**src/rtl/vga_fill_pkg.sv**
```systemverilog
// Shared types and widths for the VGA screen-fill sequencer.
package vga_fill_pkg;

    localparam int COORD_W = 9;
    localparam int COLOR_W = 3;

    typedef enum logic [1:0] {
        IDLE = 2'd0,
        FILL = 2'd1,
        DONE = 2'd2
    } state_t;

    // Highest coordinate value for an axis holding `pixels` positions.
    function automatic logic [COORD_W-1:0] coord_last(input int pixels);
        return COORD_W'(pixels - 1);
    endfunction

endpackage

```
**src/rtl/vga_fill_fsm_pixel_counter.sv**
```systemverilog
// Nested column-major pixel counter: y is the inner (fast) axis, x the outer.
// Stops on the last pixel so the coordinates hold once the sweep is complete.
module pixel_counter
    import vga_fill_pkg::*;
#(
    parameter int X_PIXELS = 160,
    parameter int Y_PIXELS = 120
)
(
    input  logic               clk,
    input  logic               reset,
    input  logic               clear,
    input  logic               enable,
    output logic [COORD_W-1:0] x,
    output logic [COORD_W-1:0] y,
    output logic               last
);

    localparam logic [COORD_W-1:0] X_LAST = coord_last(X_PIXELS);
    localparam logic [COORD_W-1:0] Y_LAST = coord_last(Y_PIXELS);

    logic x_last;
    logic y_last;

    assign x_last = (x == X_LAST);
    assign y_last = (y == Y_LAST);
    assign last   = x_last && y_last;

    // Advance one pixel per enabled cycle; clear restarts the sweep at (0,0).
    always_ff @(posedge clk or posedge reset) begin
        // NOTE: state registers use non-blocking assignments so every flop
        // samples the pre-edge values of its neighbours, matching hardware.
        if (reset) begin
            x <= '0;
            y <= '0;
        end else if (clear) begin
            x <= '0;
            y <= '0;
        end else if (enable && !last) begin
            if (!y_last) begin
                y <= y + 1'b1;
            end else begin
                y <= '0;
                // x never moves past its last column, even on a stray enable.
                if (!x_last) begin
                    x <= x + 1'b1;
                end
            end
        end
    end

endmodule

```
**src/rtl/vga_fill_fsm.sv**
```systemverilog
// Screen-fill sequencer for the VGA adapter: on a start request, plots every
// pixel of the screen once in column-major order with colour stripes taken
// from the low bits of x. All outputs come straight from flops.
module vga_fill_fsm
    import vga_fill_pkg::*;
#(
    parameter int X_PIXELS = 160,
    parameter int Y_PIXELS = 120
)
(
    input  logic               clk,
    input  logic               reset,
    input  logic               write,
    output logic [COLOR_W-1:0] color,
    output logic [COORD_W-1:0] x,
    output logic [COORD_W-1:0] y,
    output logic               write_out
);

    state_t             state;
    logic               cnt_clear;
    logic               cnt_enable;
    logic               cnt_last;
    logic [COORD_W-1:0] cnt_x;
    logic [COORD_W-1:0] cnt_y;

    // The counter is zeroed on the same edge that launches the fill, so the
    // first plotted pixel is (0,0) one cycle after write is sampled.
    assign cnt_clear  = (state == IDLE) && write;
    assign cnt_enable = (state == FILL) && !cnt_last;

    pixel_counter #(
        .X_PIXELS (X_PIXELS),
        .Y_PIXELS (Y_PIXELS)
    ) u_counter (
        .clk    (clk),
        .reset  (reset),
        .clear  (cnt_clear),
        .enable (cnt_enable),
        .x      (cnt_x),
        .y      (cnt_y),
        .last   (cnt_last)
    );

    // Colour is a pure function of the registered column: mod-8 stripes.
    assign x     = cnt_x;
    assign y     = cnt_y;
    assign color = cnt_x[COLOR_W-1:0];

    // Sequencer: IDLE waits for write, FILL plots one pixel per clock, DONE
    // holds until write drops so a held request yields exactly one fill.
    always_ff @(posedge clk or posedge reset) begin
        if (reset) begin
            state     <= IDLE;
            write_out <= 1'b0;
        end else begin
            case (state)
                IDLE: begin
                    if (write) begin
                        state     <= FILL;
                        write_out <= 1'b1;
                    end else begin
                        write_out <= 1'b0;
                    end
                end
                FILL: begin
                    // The last pixel has been on the bus for one cycle when
                    // cnt_last is seen, so this edge ends the strobe.
                    if (cnt_last) begin
                        state     <= DONE;
                        write_out <= 1'b0;
                    end else begin
                        write_out <= 1'b1;
                    end
                end
                DONE: begin
                    write_out <= 1'b0;
                    if (!write) begin
                        state <= IDLE;
                    end
                end
                // NOTE: the unused encoding recovers to IDLE, so a corrupted
                // state register can never leave the strobe stuck high.
                default: begin
                    state     <= IDLE;
                    write_out <= 1'b0;
                end
            endcase
        end
    end

endmodule

```
**config.mk**
```make
export PLATFORM = asap7
export DESIGN_NAME = vga_fill_fsm
export DESIGN_NICKNAME = d
export VERILOG_FILES = /design/src/rtl/vga_fill_pkg.sv /design/src/rtl/vga_fill_fsm_pixel_counter.sv /design/src/rtl/vga_fill_fsm.sv
export SDC_FILE = /design/constraint.sdc
export NUM_CORES = 1
export LEC_CHECK = 0
export ABC_AREA = 1
export ABC_CLOCK_PERIOD_IN_PS = 431
export BUFFER_PORTS_ARGS = -buffer_cell BUFx2_ASAP7_75t_R
export CAP_MARGIN = 20
export CORE_UTILIZATION = 45
export CORNER = TC
export CTS_CLUSTER_DIAMETER = 8
export DETAILED_ROUTE_END_ITERATION = 10
export GPL_ROUTABILITY_DRIVEN = 0
export PLACE_DENSITY = 0.64
export SLEW_MARGIN = 10
export SYNTH_ARGS = -nofsm -noshare
export SYNTH_HDL_FRONTEND = slang
export SYNTH_HIERARCHICAL = 1
export SYNTH_MINIMUM_KEEP_SIZE = 0
export SYNTH_SLANG_ARGS = --single-unit
```
**constraint.sdc**
```tcl
# times in ps, capacitances in fF
create_clock -name clk -period 431 [get_ports clk]
set_clock_uncertainty 20 [all_clocks]
set_input_delay 21.55 -clock clk [delete_from_list [all_inputs] [get_ports clk]]
set_output_delay 21.55 -clock clk [all_outputs]
set_load 3 [all_outputs]
```
### After elaboration in Yosys (flattened, before gate mapping)

Cells that the tools add are included.

* bits in registers: 21
* input port bits: 3
* output and inout bits: 22
* logic and storage cells: 38

* $add $sub $neg: 2
* equal/unequal tests: 8
* mux-type cells: 14
* reduce and logical (&&, ||, !) cells: 10

Operator list (count)
* 9-bit two-way mux: 7
* 9-bit by 1-bit adder with 9-bit output (second input constant): 2
* 9-bit by 7-bit equality test with 1-bit output (second input constant): 1
* 9-bit by 8-bit equality test with 1-bit output (second input constant): 1
* 2-bit two-way mux: 3
* 2-bit inequality test (second input constant): 3
* 2-bit one-hot mux with 3 select lines: 1
* 3-bit AND reduction: 2
* 1-bit logical AND: 4
* 2-bit nonzero test: 2
* 2-bit by 1-bit equality test with 1-bit output (second input constant): 1
* 2-bit equality test (second input constant): 1
* 2-bit logical NOT: 1
* 1-bit two-way mux: 2
* 2-bit by 1-bit inequality test with 1-bit output (second input constant): 1
* 1-bit one-hot mux with 2 select lines: 1
* 1-bit logical NOT: 1

### Depth between registers and ports, before layout

Gate-level depths: netlist of run 1.

* depth after elaboration: 7
* depth in mapped cells: 13
* gate-level depth less buffers: 13

### Hierarchy

Netlist of run 1, hierarchy kept.

By module, submodules not included
* pixel_counter: instances 1, cells each 162, area each 20.879 um^2, sequential area each 6.823 um^2
* vga_fill_fsm: instances 1, cells each 21, area each 2.785 um^2, sequential area each 1.137 um^2

### Worst setup path after synthesis of run 1

No wires, ideal clock.

* kind: reg-to-reg
* from: register u_counter.x[0]
* to: register u_counter.y[4]
* setup time: 23.5 ps
* arrival: 345.8 ps
* data required time: 387.5 ps
* slack: 41.7 ps
* stages on the path, launching flop included: 13
* path buffers: 0
* period minus slack after synthesis: 389.3 ps
* cells stage by stage: DFFASRHQNx1 NOR2x2 NAND2x2 NOR2x2 NAND2x2 NOR2x1 INVx1 NAND3x2 INVx2 OAI21x1 NAND2x2 INVx2 OAI21x1

* word-level cells in the longest chain between the ends: 6

RTL lines
* start: declaration: RTL line vga_fill_fsm_pixel_counter.sv:14 `output logic [COORD_W-1:0] x,`
* start signal: assignment: RTL line vga_fill_fsm_pixel_counter.sv:46 `x <= x + 1'b1;`
* 9-bit by 8-bit equality test with 1-bit output: RTL line vga_fill_fsm_pixel_counter.sv:25 `assign x_last = (x == X_LAST);`
* 1-bit logical AND: RTL line vga_fill_fsm_pixel_counter.sv:27 `assign last = x_last && y_last;`
* via cnt_last: RTL line vga_fill_fsm.sv:23 `logic cnt_last;`
* 1-bit logical NOT: RTL line vga_fill_fsm.sv:30 `assign cnt_enable = (state == FILL) && !cnt_last;`
* 1-bit logical AND: RTL line vga_fill_fsm.sv:30
* via cnt_enable: RTL line vga_fill_fsm.sv:22 `logic cnt_enable;`
* 1-bit logical AND: RTL line vga_fill_fsm_pixel_counter.sv:39 `end else if (enable && !last) begin`
* 2-bit nonzero test (no line)
* end signal: assignment: RTL line vga_fill_fsm_pixel_counter.sv:41 `y <= y + 1'b1;`
* end: declaration: RTL line vga_fill_fsm_pixel_counter.sv:15 `output logic [COORD_W-1:0] y,`

The timed path passes the listed nets, and every way through them passes these cells.
A chain may end at the register's enable or synchronous reset.

### Worst setup path in the final report of run 1

* from: register u_counter.x[0]
* to: register u_counter.x[7]

* word-level cells in the longest chain between the ends: 7
* elaborated cells on any way between the ends: 13
* those cells by class: add/sub: 1; eq/ne: 2; mux: 4; reduce/logical: 6

RTL lines (RTL line)
* 9-bit by 8-bit equality test with 1-bit output: vga_fill_fsm_pixel_counter.sv:25
* 1-bit logical AND: vga_fill_fsm_pixel_counter.sv:27
* via cnt_last: vga_fill_fsm.sv:23
* 1-bit logical NOT: vga_fill_fsm.sv:30
* 1-bit logical AND: vga_fill_fsm.sv:30
* via cnt_enable: vga_fill_fsm.sv:22
* 1-bit logical AND: vga_fill_fsm_pixel_counter.sv:39
* 2-bit nonzero test (no line)
* 3-bit AND reduction (no line)

The timed path passes the listed nets, and every way through them passes these cells. The select of a mux whose other input is x is not followed.

==> results.yml, run 1 <==
pwr:
  vdd_drop_max_mv: 1.50
  power_frac_clock_pct: 12.5
  internal-power_mw: 0.118
  p_leak_nw: 20.1
  p_per_area_nw_per_um2: 7780
  seq_power_share_pct: 35.0
  p_sw_share_pct: 46.4
  power_switching_mw: 0.102
  pwr-share-comb_pct: 52.6
clocking:
  insertion_delay_ps: 47
  cts_tree: "done"
  cts_buffers: 3
  ctsHoldBuffers: 6
  clkTransAtPathRegs_ps: 37
  cts-htree-levels: 1
  cts_root_buf: "BUFx2"
  post-cts-setup-buffers: 0
  clock_sinks: 21
  clk_path_buf_depth: 2
  cts-resized-gates: 0
min_path:
  hold_class: "in2reg"
  whs_path_depth: 4
  min-delay-start: "write"
  worstHoldEndpoint: "write_out$_DFF_PP0_"
logic_synthesis:
  synth_comb_area_leader: "simple AND/OR/NAND/NOR gates"
  yosysUniqueCellTypes: 22
  synthSimpleGateAreaFrac_pct: 37.9
  yosysWarnings: 33
  yosysSeqAreaShare_pct: 33.6
  synth_top_area_share_pct: 33.6
  synthAdderAreaFrac_pct: 0
  synth_compound_area_share_pct: 14.2
  synth-seq-cells: 21
  synthXorXnorAreaFrac_pct: 4.74
  synth_most_common_cell: "INVx1"
  synth_area_leaders: "DFFASRHQNx1, NAND2x1, NAND3x1, OAI21x1, NOR2x1"
  synthTopCellsByCount: "INVx1, NAND2x1, DFFASRHQNx1"
  syn_avg_cell_area_sq_um: 0.129
  syn_area_sq_um: 23.7
  synth_cells: 183
  netlist.top_cell.by_area: "DFFASRHQNx1"
  synthArstFlopShare_pct: 100
  synth_ff_type: "DFFASRHQNx1"
setup_path:
  critPathKind: "reg2reg"
  regToRegSetupSlack_ps: 39
  worst_setup_path_start_kind: "flop"
  rr_worst_depth: 13
  r2r-end: "u_counter/x[7]$_DFFE_PP0P_"
  worstPathArrival_ps: 402
  critPathRequiredTime_ps: 442
  critPathCaptureType: "flop"
  max_stage_delay_ps: 82
  path_cells: "NOR2x2 > NAND2x2 > NOR2x2 > NAND2x2 > NOR2x1 > INVx1 > NAND3x2 > INVx2 > INVx1 > NOR3x1 > AOI21x1 > NAND2x1 > NAND2x1"
  rr_startpoint: "u_counter/x[0]$_DFFE_PP0P_"
  critPathMaxFanout: 6
  critPathSlowestCell: "DFFASRHQNx1"
final_layout:
  fill_cells: 302
  drive_gt1_share_pct: 25.6
  stdcell_count: 286
  num_antenna_cells: 0
  syn2layout_area_growth_pct: 20.0
  num-nets-final: 238
floorplanning:
  rows: 26
  io_pins: 25
  dieArea_sq_um: 85.6
  die_x_um: 9.25
  coreArea_sq_um: 50.4
  die_h_um: 9.25
  start_util_pct: 46.9
sta:
  timing_hold_violations_final: 0
  rsz0062_at_grt: "false"
  max-slew-margin-rel_pct: 49.2
  tightestPinTransition_ps: 163
  slew_violations: 0
  min_period_over_period_pct: 90.9
  totalNegativeSetupSlack_ps: 0
  setup_viol: 0
  fmax_mhz: 2550
  period_needed_ps: 392
drt:
  vias: 1589
  viasPerCell: 5.56
  drc: 0
  antenna_left: 0
  drt_pre_antenna_iters: 3
  wl_um: 386
  wl_per_cell_um: 1.35
  drtIter0Drc: 3
placement:
  numPortBuffers: 24
  numPlacedInstances: 276
  hpwl_um: 310
global_route:
  grt_max_degree: 19
  track_usage_pct: 5.91
  grt_pass1_vias: 1540
  grt_overflow_total: 0
  grt_pass1_wl_um: 666
flow_run:
  maxCapViolations: 0
outcome:
  status: "finished clean"
-- power by group through the flow --
stage	clock network [mW]	logic (mW)	registers, mW
3_3_place_gp	0	0.116	0.0790
2_1_floorplan	0	0.0973	0.0763
3_5_place_dp	0	0.116	0.0789
5_1_grt	0.0297	0.122	0.0784
6_report	0.0275	0.116	0.0771
4_1_cts	0.0286	0.117	0.0774
-- layout by cell type, fill, tap and decap left out, drive strengths merged --
cell,Yosys,layout
DFFASRHQN,21,21
NOR2,21,21
NAND3,13,13
NOR3,7,7
TIEHI,2,21
OAI21,15,15
AOI21,13,13
OR3,2,2
INV,37,37
NAND2,32,32
OR2,1,1
AND2,2,2
AND3,3,3
OA21,1,1
BUF,6,38
XOR2,7,7
-- critical path, delay by kind of cell (launching register included) --
kind                   cells  cell delay (ps)
AOI/OAI and AO/OA          1               26
DFF                        1               82
and+or+nand+nor            9              184
buffers and inverters      3               60
-- metal layers --
layer,up-vias,GRT usage [%],share of wire [%],wire length (um)
M1,637,-,-,-
M2,878,12.6,40,156
M3,56,12.6,52,201
M4,18,1.70,4.4,17
M5,0,1.63,2.8,11
M6,0,0,0,0
M7,-,0,0,0
-- through the flow --
step           util (%)  hold WS (ps)  total power [mW]  setup WS [ps]  cell area, sq um
2_1_floorplan         -         -12.9             0.174           41.7              24.5
3_3_place_gp       54.9          6.81             0.195           48.5              27.7
3_5_place_dp       54.9          6.71             0.195           42.3              27.7
4_1_cts            56.3         0.763             0.223           40.0              28.4
5_1_grt            56.3          1.53             0.230           20.4              28.4
6_report           56.3          2.87             0.221           39.3              28.4
-- state kept, by name, indices dropped and copies added (netlist names) --
signal,cells
u_counter/x,9
u_counter/y,9
state,2
write_out,1
-- kinds of logic (layout without fill, tap and decap cells) --
logic type | Yosys count | in the layout
AO/OA/AOI/OAI | 29 | 29
XOR/XNOR | 7 | 7
buffers and inverters | 43 | 75
flip-flops | 21 | 21
other | 2 | 21
AND/OR/NAND/NOR | 81 | 81
-- cell type report --
| cell class | instances | area [sq um] | area share (%) |
|---|---|---|---|
| inverters | 37 | 1.71 | 6.01 |
| multi-input cells | 117 | 13.5 | 47.4 |
| tie cells | 21 | 0.919 | 3.24 |
| well taps | 52 | 1.52 | 5.34 |
| clock buffers | 4 | 0.292 | 1.03 |
| flip-flops and latches | 21 | 7.96 | 28.0 |
| repair buffers | 34 | 2.54 | 8.94 |
-- worst max path at each step --
stage | startpoint | endpoint | depth (start not counted)
CTS | u_counter/x[0]$_DFFE_PP0P_ | u_counter/x[6]$_DFFE_PP0P_ | 13
finish | u_counter/x[0]$_DFFE_PP0P_ | u_counter/x[7]$_DFFE_PP0P_ | 13
global route | u_counter/x[0]$_DFFE_PP0P_ | u_counter/x[6]$_DFFE_PP0P_ | 13
global placement | u_counter/x[0]$_DFFE_PP0P_ | u_counter/x[6]$_DFFE_PP0P_ | 13
detailed placement | u_counter/x[0]$_DFFE_PP0P_ | u_counter/x[5]$_DFFE_PP0P_ | 13
floorplan | u_counter/x[0]$_DFFE_PP0P_ | u_counter/y[4]$_DFFE_PP0P_ | 12
Power figures use the tool's default switching activity.
==> run 2: changes to the inputs <==
Settings changed: CORE_UTILIZATION 45 to 58, PLACE_DENSITY 0.64 to 0.8.
==> results.yml, run 2 (synthesis gave the netlist of run 1 again) <==
clocking:
  cts_buffers: 3
  insertion_delay_ps: 48
  cts-htree-levels: 1
  clk_path_buf_depth: 2
  cts_tree: "done"
  clock_sinks: 21
  post-cts-setup-buffers: 0
  cts_root_buf: "BUFx2"
  clkTransAtPathRegs_ps: 36
setup_path:
  cp_top_family: "simple AND/OR/NAND/NOR gates"
  max_stage_delay_ps: 81
  critPathKind: "reg2reg"
  path_cells: "NOR2x2 > NAND2x2 > NOR2x2 > NAND2x2 > NOR2x1 > INVx1 > NAND3x2 > INVx2 > INVx1 > NOR3x1 > NAND2x1 > OAI21x1 > NOR2x1"
  critPathRequiredTime_ps: 442
  worst_setup_path_start_kind: "flop"
  critPathMaxFanout: 6
  crit_buf_inv: 3
  worstPathArrival_ps: 408
  critPathSlowestCell: "DFFASRHQNx1"
  critPathCaptureType: "flop"
placement:
  hpwl_um: 337
  numPortBuffers: 24
  place_ws_ps: 41.5
pwr:
  pwr-share-comb_pct: 53.1
  p_sw_share_pct: 46.8
  p_leak_nw: 20.1
  power_switching_mw: 0.104
  vdd_drop_max_mv: 3.36
  p_per_area_nw_per_um2: 7890
  power_frac_clock_pct: 12.2
  power_mw: 0.223
  internal-power_mw: 0.118
  seq_power_share_pct: 34.7
sta:
  fmax_mhz: 2520
  setup_ws_ps: 34.7
  tightestPinTransition_ps: 161
  slew_violations: 0
  timing_hold_violations_final: 0
  min_period_over_period_pct: 92.0
  totalNegativeSetupSlack_ps: 0
  rsz0062_at_grt: "false"
  period_needed_ps: 396
  timing.hold.ws_ps: 2.36
  setup_viol: 0
  max-slew-margin-rel_pct: 49.7
floorplanning:
  die_h_um: 8.39
  io_pins: 25
  dieArea_sq_um: 70.3
  rows: 23
  die_x_um: 8.39
  start_util_pct: 60.3
  coreArea_sq_um: 39.2
global_route:
  grt_pass1_wl_um: 687
  grt_overflow_total: 0
  grt_max_degree: 19
  grt_pass1_vias: 1601
  track_usage_pct: 7.81
drt:
  viasPerCell: 5.73
  wl_um: 410
  drt_pre_antenna_iters: 2
  drc: 0
  drtIter0Drc: 36
  antenna_left: 0
  vias: 1604
  wl_per_cell_um: 1.46
final_layout:
  syn2layout_area_growth_pct: 19.2
  final_common_cell: "BUFx2"
  num_antenna_cells: 0
  top_regs: "u_counter/x: 9 flops, u_counter/y: 9 flops, state: 2 flops"
  final_util_pct: 71.9
  drive_gt1_share_pct: 25.6
  num-nets-final: 238
  layout_common_cells: "BUFx2, INVx1, NAND2x1"
flow_run:
  maxCapViolations: 0
min_path:
  hold_class: "in2reg"
outcome:
  status: "finished clean"
==> run 2: metal layers <==
layer	wire, um	part of all wire [%]	track usage (%)	vias to the layer above
M1	-	-	-	637
M2	146	36	16.3	879
M4	32	7.8	2.16	16
M5	12	2.9	2.39	0
M7	0	0	0	-
M3	219	53	17.1	72
M6	0	0	0	0
==> run 2: final timing paths <==
kind,from,end,slack [ps],depth (start not counted)
worst min register to register,u_counter/y[6]$_DFFE_PP0P_,u_counter/y[6]$_DFFE_PP0P_,42,1
min in group asynchronous,reset,state[1]$_DFFE_PP0P_,13,6
worst min-delay path,write,write_out$_DFF_PP0_,2,4
worst max register to register,u_counter/x[0]$_DFFE_PP0P_,u_counter/x[4]$_DFFE_PP0P_,35,13
worst max-delay path,u_counter/x[0]$_DFFE_PP0P_,u_counter/x[4]$_DFFE_PP0P_,35,13
max in group asynchronous,reset,u_counter/y[1]$_DFFE_PP0P_,338,4
==> run 2: metrics by stage <==
step | instance area [sq um] | cells
floorplan | 24.5 | 202
global placement | 27.5 | 270
detailed placement | 27.5 | 270
CTS | 28.2 | 280
global route | 28.2 | 280
finish | 28.2 | 280
==> run 2: cell type report <==
class,instances,area [sq um]
clock buffers,4,0.292
fillers,220,11.0
inverters,37,1.71
multi-input cells,117,13.5
flip-flops and latches,21,7.96
well taps,46,1.34
tie cells,21,0.919
repair buffers,34,2.54
==> run 2: what timing repair did <==
action | CTS | global route
hold buffers | 6 | 0
resized for setup | 0 | 0
endpoints found under the setup margin | 0 | 0
hold endpoints to repair | 24 | 0
==> run 2: worst register-to-register path: cells and delay by family (launching register included) <==
kind / cells / stage delay (ps)
and+or+nand+nor: 9 / 199
DFF: 1 / 81
buffers and inverters: 3 / 62
AOI/OAI and AO/OA: 1 / 17
==> run 2: power groups by stage <==
stage          combinational (mW)  clock (mW)  sequential (mW)
3_3_place_gp                0.115           0           0.0783
2_1_floorplan              0.0973           0           0.0763
5_1_grt                     0.123      0.0290           0.0788
6_report                    0.118      0.0271           0.0773
3_5_place_dp                0.118           0           0.0789
4_1_cts                     0.119      0.0278           0.0773
==> run 3: changes to the inputs <==
==> constraint.sdc (replaced) <==
# times in ps, capacitances in fF
create_clock -name clk -period 431 [get_ports clk]
set_clock_uncertainty 20 [all_clocks]
set_input_delay 129.3 -clock clk [delete_from_list [all_inputs] [get_ports clk]]
set_output_delay 129.3 -clock clk [all_outputs]
set_load 3 [all_outputs]
==> results.yml, run 3 (synthesis gave the netlist of run 1 again) <==
outcome:
  status: "finished clean"
drt:
  antenna_left: 0
  drtIter0Drc: 17
  wl_um: 399
  drc: 0
  drt_pre_antenna_iters: 2
  viasPerCell: 5.87
  wl_per_cell_um: 1.46
  vias: 1608
min_path:
  hold_class: "reg2reg"
  whs_path_depth: 1
final_layout:
  final_common_cell: "INVx1"
  fin_area_sq_um: 27.8
  top_regs: "u_counter/x: 9 flops, u_counter/y: 9 flops, state: 2 flops"
  drive_gt1_share_pct: 23.7
  final_util_pct: 70.8
  fill_cells: 222
  syn2layout_area_growth_pct: 17.4
  layout_common_cells: "INVx1, NAND2x1, BUFx2"
  num-nets-final: 232
  num_antenna_cells: 0
sta:
  max-slew-margin-rel_pct: 48.3
  timing.hold.ws_ps: 40.1
  rsz0062_at_grt: "false"
  min_period_over_period_pct: 92.1
  slew_violations: 0
  tightestPinTransition_ps: 166
  timing_hold_violations_final: 0
  fmax_mhz: 2520
  totalNegativeSetupSlack_ps: 0
  period_needed_ps: 397
  setup_viol: 0
clocking:
  clock_sinks: 21
  cts_buffers: 3
  clkTransAtPathRegs_ps: 37
  cts-htree-levels: 1
  post-cts-setup-buffers: 0
  ctsHoldBuffers: 0
  insertion_delay_ps: 48
  cts_root_buf: "BUFx2"
  cts-resized-gates: 0
  cts_tree: "done"
  clk_path_buf_depth: 2
global_route:
  grt_pass1_wl_um: 673
  track_usage_pct: 7.62
  grt_overflow_total: 0
  grt_use_m3_pct: 16.5
  grtUsagem2_pct: 16.2
  gr-usage-m4_pct: 2.22
  busiest_layer: "M3"
  grt_pass1_vias: 1562
  grt_max_degree: 19
setup_path:
  critPathMaxFanout: 6
  critPathCaptureType: "flop"
  worst_setup_path_start_kind: "flop"
  rr_worst_depth: 13
  worstPathArrival_ps: 408
  critPathRequiredTime_ps: 442
  critPathKind: "reg2reg"
floorplanning:
  coreArea_sq_um: 39.2
  die_x_um: 8.39
  start_util_pct: 60.3
  die_h_um: 8.39
  dieArea_sq_um: 70.3
  rows: 23
  io_pins: 25
pwr:
  p_per_area_nw_per_um2: 7970
  p_leak_nw: 19.7
  vdd_drop_max_mv: 2.99
placement:
  hpwl_um: 328
  numPortBuffers: 24
  dpl_cell_area_sq_um: 27.5
flow_run:
  maxCapViolations: 0
## run 3: cell count changes in the layout (fill, tap and decap cells not counted)
cell,delta
BUFx2,-6
## run 3: power by group
group / switching, mW / leakage, nW / total (mW) / internal (mW)
Clock: 0.0177 / 0.273 / 0.0272 / 0.00950
Combinational: 0.0688 / 16.2 / 0.117 / 0.0483
Sequential: 0.0174 / 3.28 / 0.0772 / 0.0598
## run 3: worst paths after layout
check	slack, ps	start	to
max	34	u_counter/x[0]$_DFFE_PP0P_	u_counter/x[6]$_DFFE_PP0P_
min	40	u_counter/y[6]$_DFFE_PP0P_	u_counter/y[6]$_DFFE_PP0P_
max reg2reg	34	u_counter/x[0]$_DFFE_PP0P_	u_counter/x[6]$_DFFE_PP0P_
min reg2reg	40	u_counter/y[6]$_DFFE_PP0P_	u_counter/y[6]$_DFFE_PP0P_
max in group asynchronous	261	reset	u_counter/x[3]$_DFFE_PP0P_
min in group asynchronous	55	reset	write_out$_DFF_PP0_
## run 3: layout make-up
cell class / count / area [sq um] / share of cell area (%)
Multi-Input combinational cell: 117 / 13.5 / 48.5
Sequential cell: 21 / 7.96 / 28.7
Timing Repair Buffer: 28 / 2.10 / 7.56
Inverter: 37 / 1.71 / 6.14
Tap cell: 46 / 1.34 / 4.83
Tie cell: 21 / 0.919 / 3.31
Clock buffer: 4 / 0.292 / 1.05
## run 3: worst max-delay path, cell delays in order (launching register included)
cell	delay, ps
DFFASRHQNx1	81
NOR2x2	30
NAND2x2	18
NOR2x2	20
NAND2x2	21
NOR2x1	21
INVx1	19
NAND3x2	23
INVx2	22
INVx1	21
NOR3x1	25
AOI21x1	27
NAND2x1	15
NAND2x1	15
## run 3: metal layers
layer	up-vias	wire length, um
M1	625	-
M3	75	206
M5	0	13
M2	892	149
M6	0	0
M4	16	31
M7	-	0
## run 3: per-stage QoR
step                      cells  power, mW  setup slack, ps
final                       274      0.221             34.0
after floorplan             202      0.174             41.7
after global routing        274      0.230             18.1
after detailed placement    270      0.196             39.4
after global placement      270      0.193             47.7
after CTS                   274      0.223             35.4
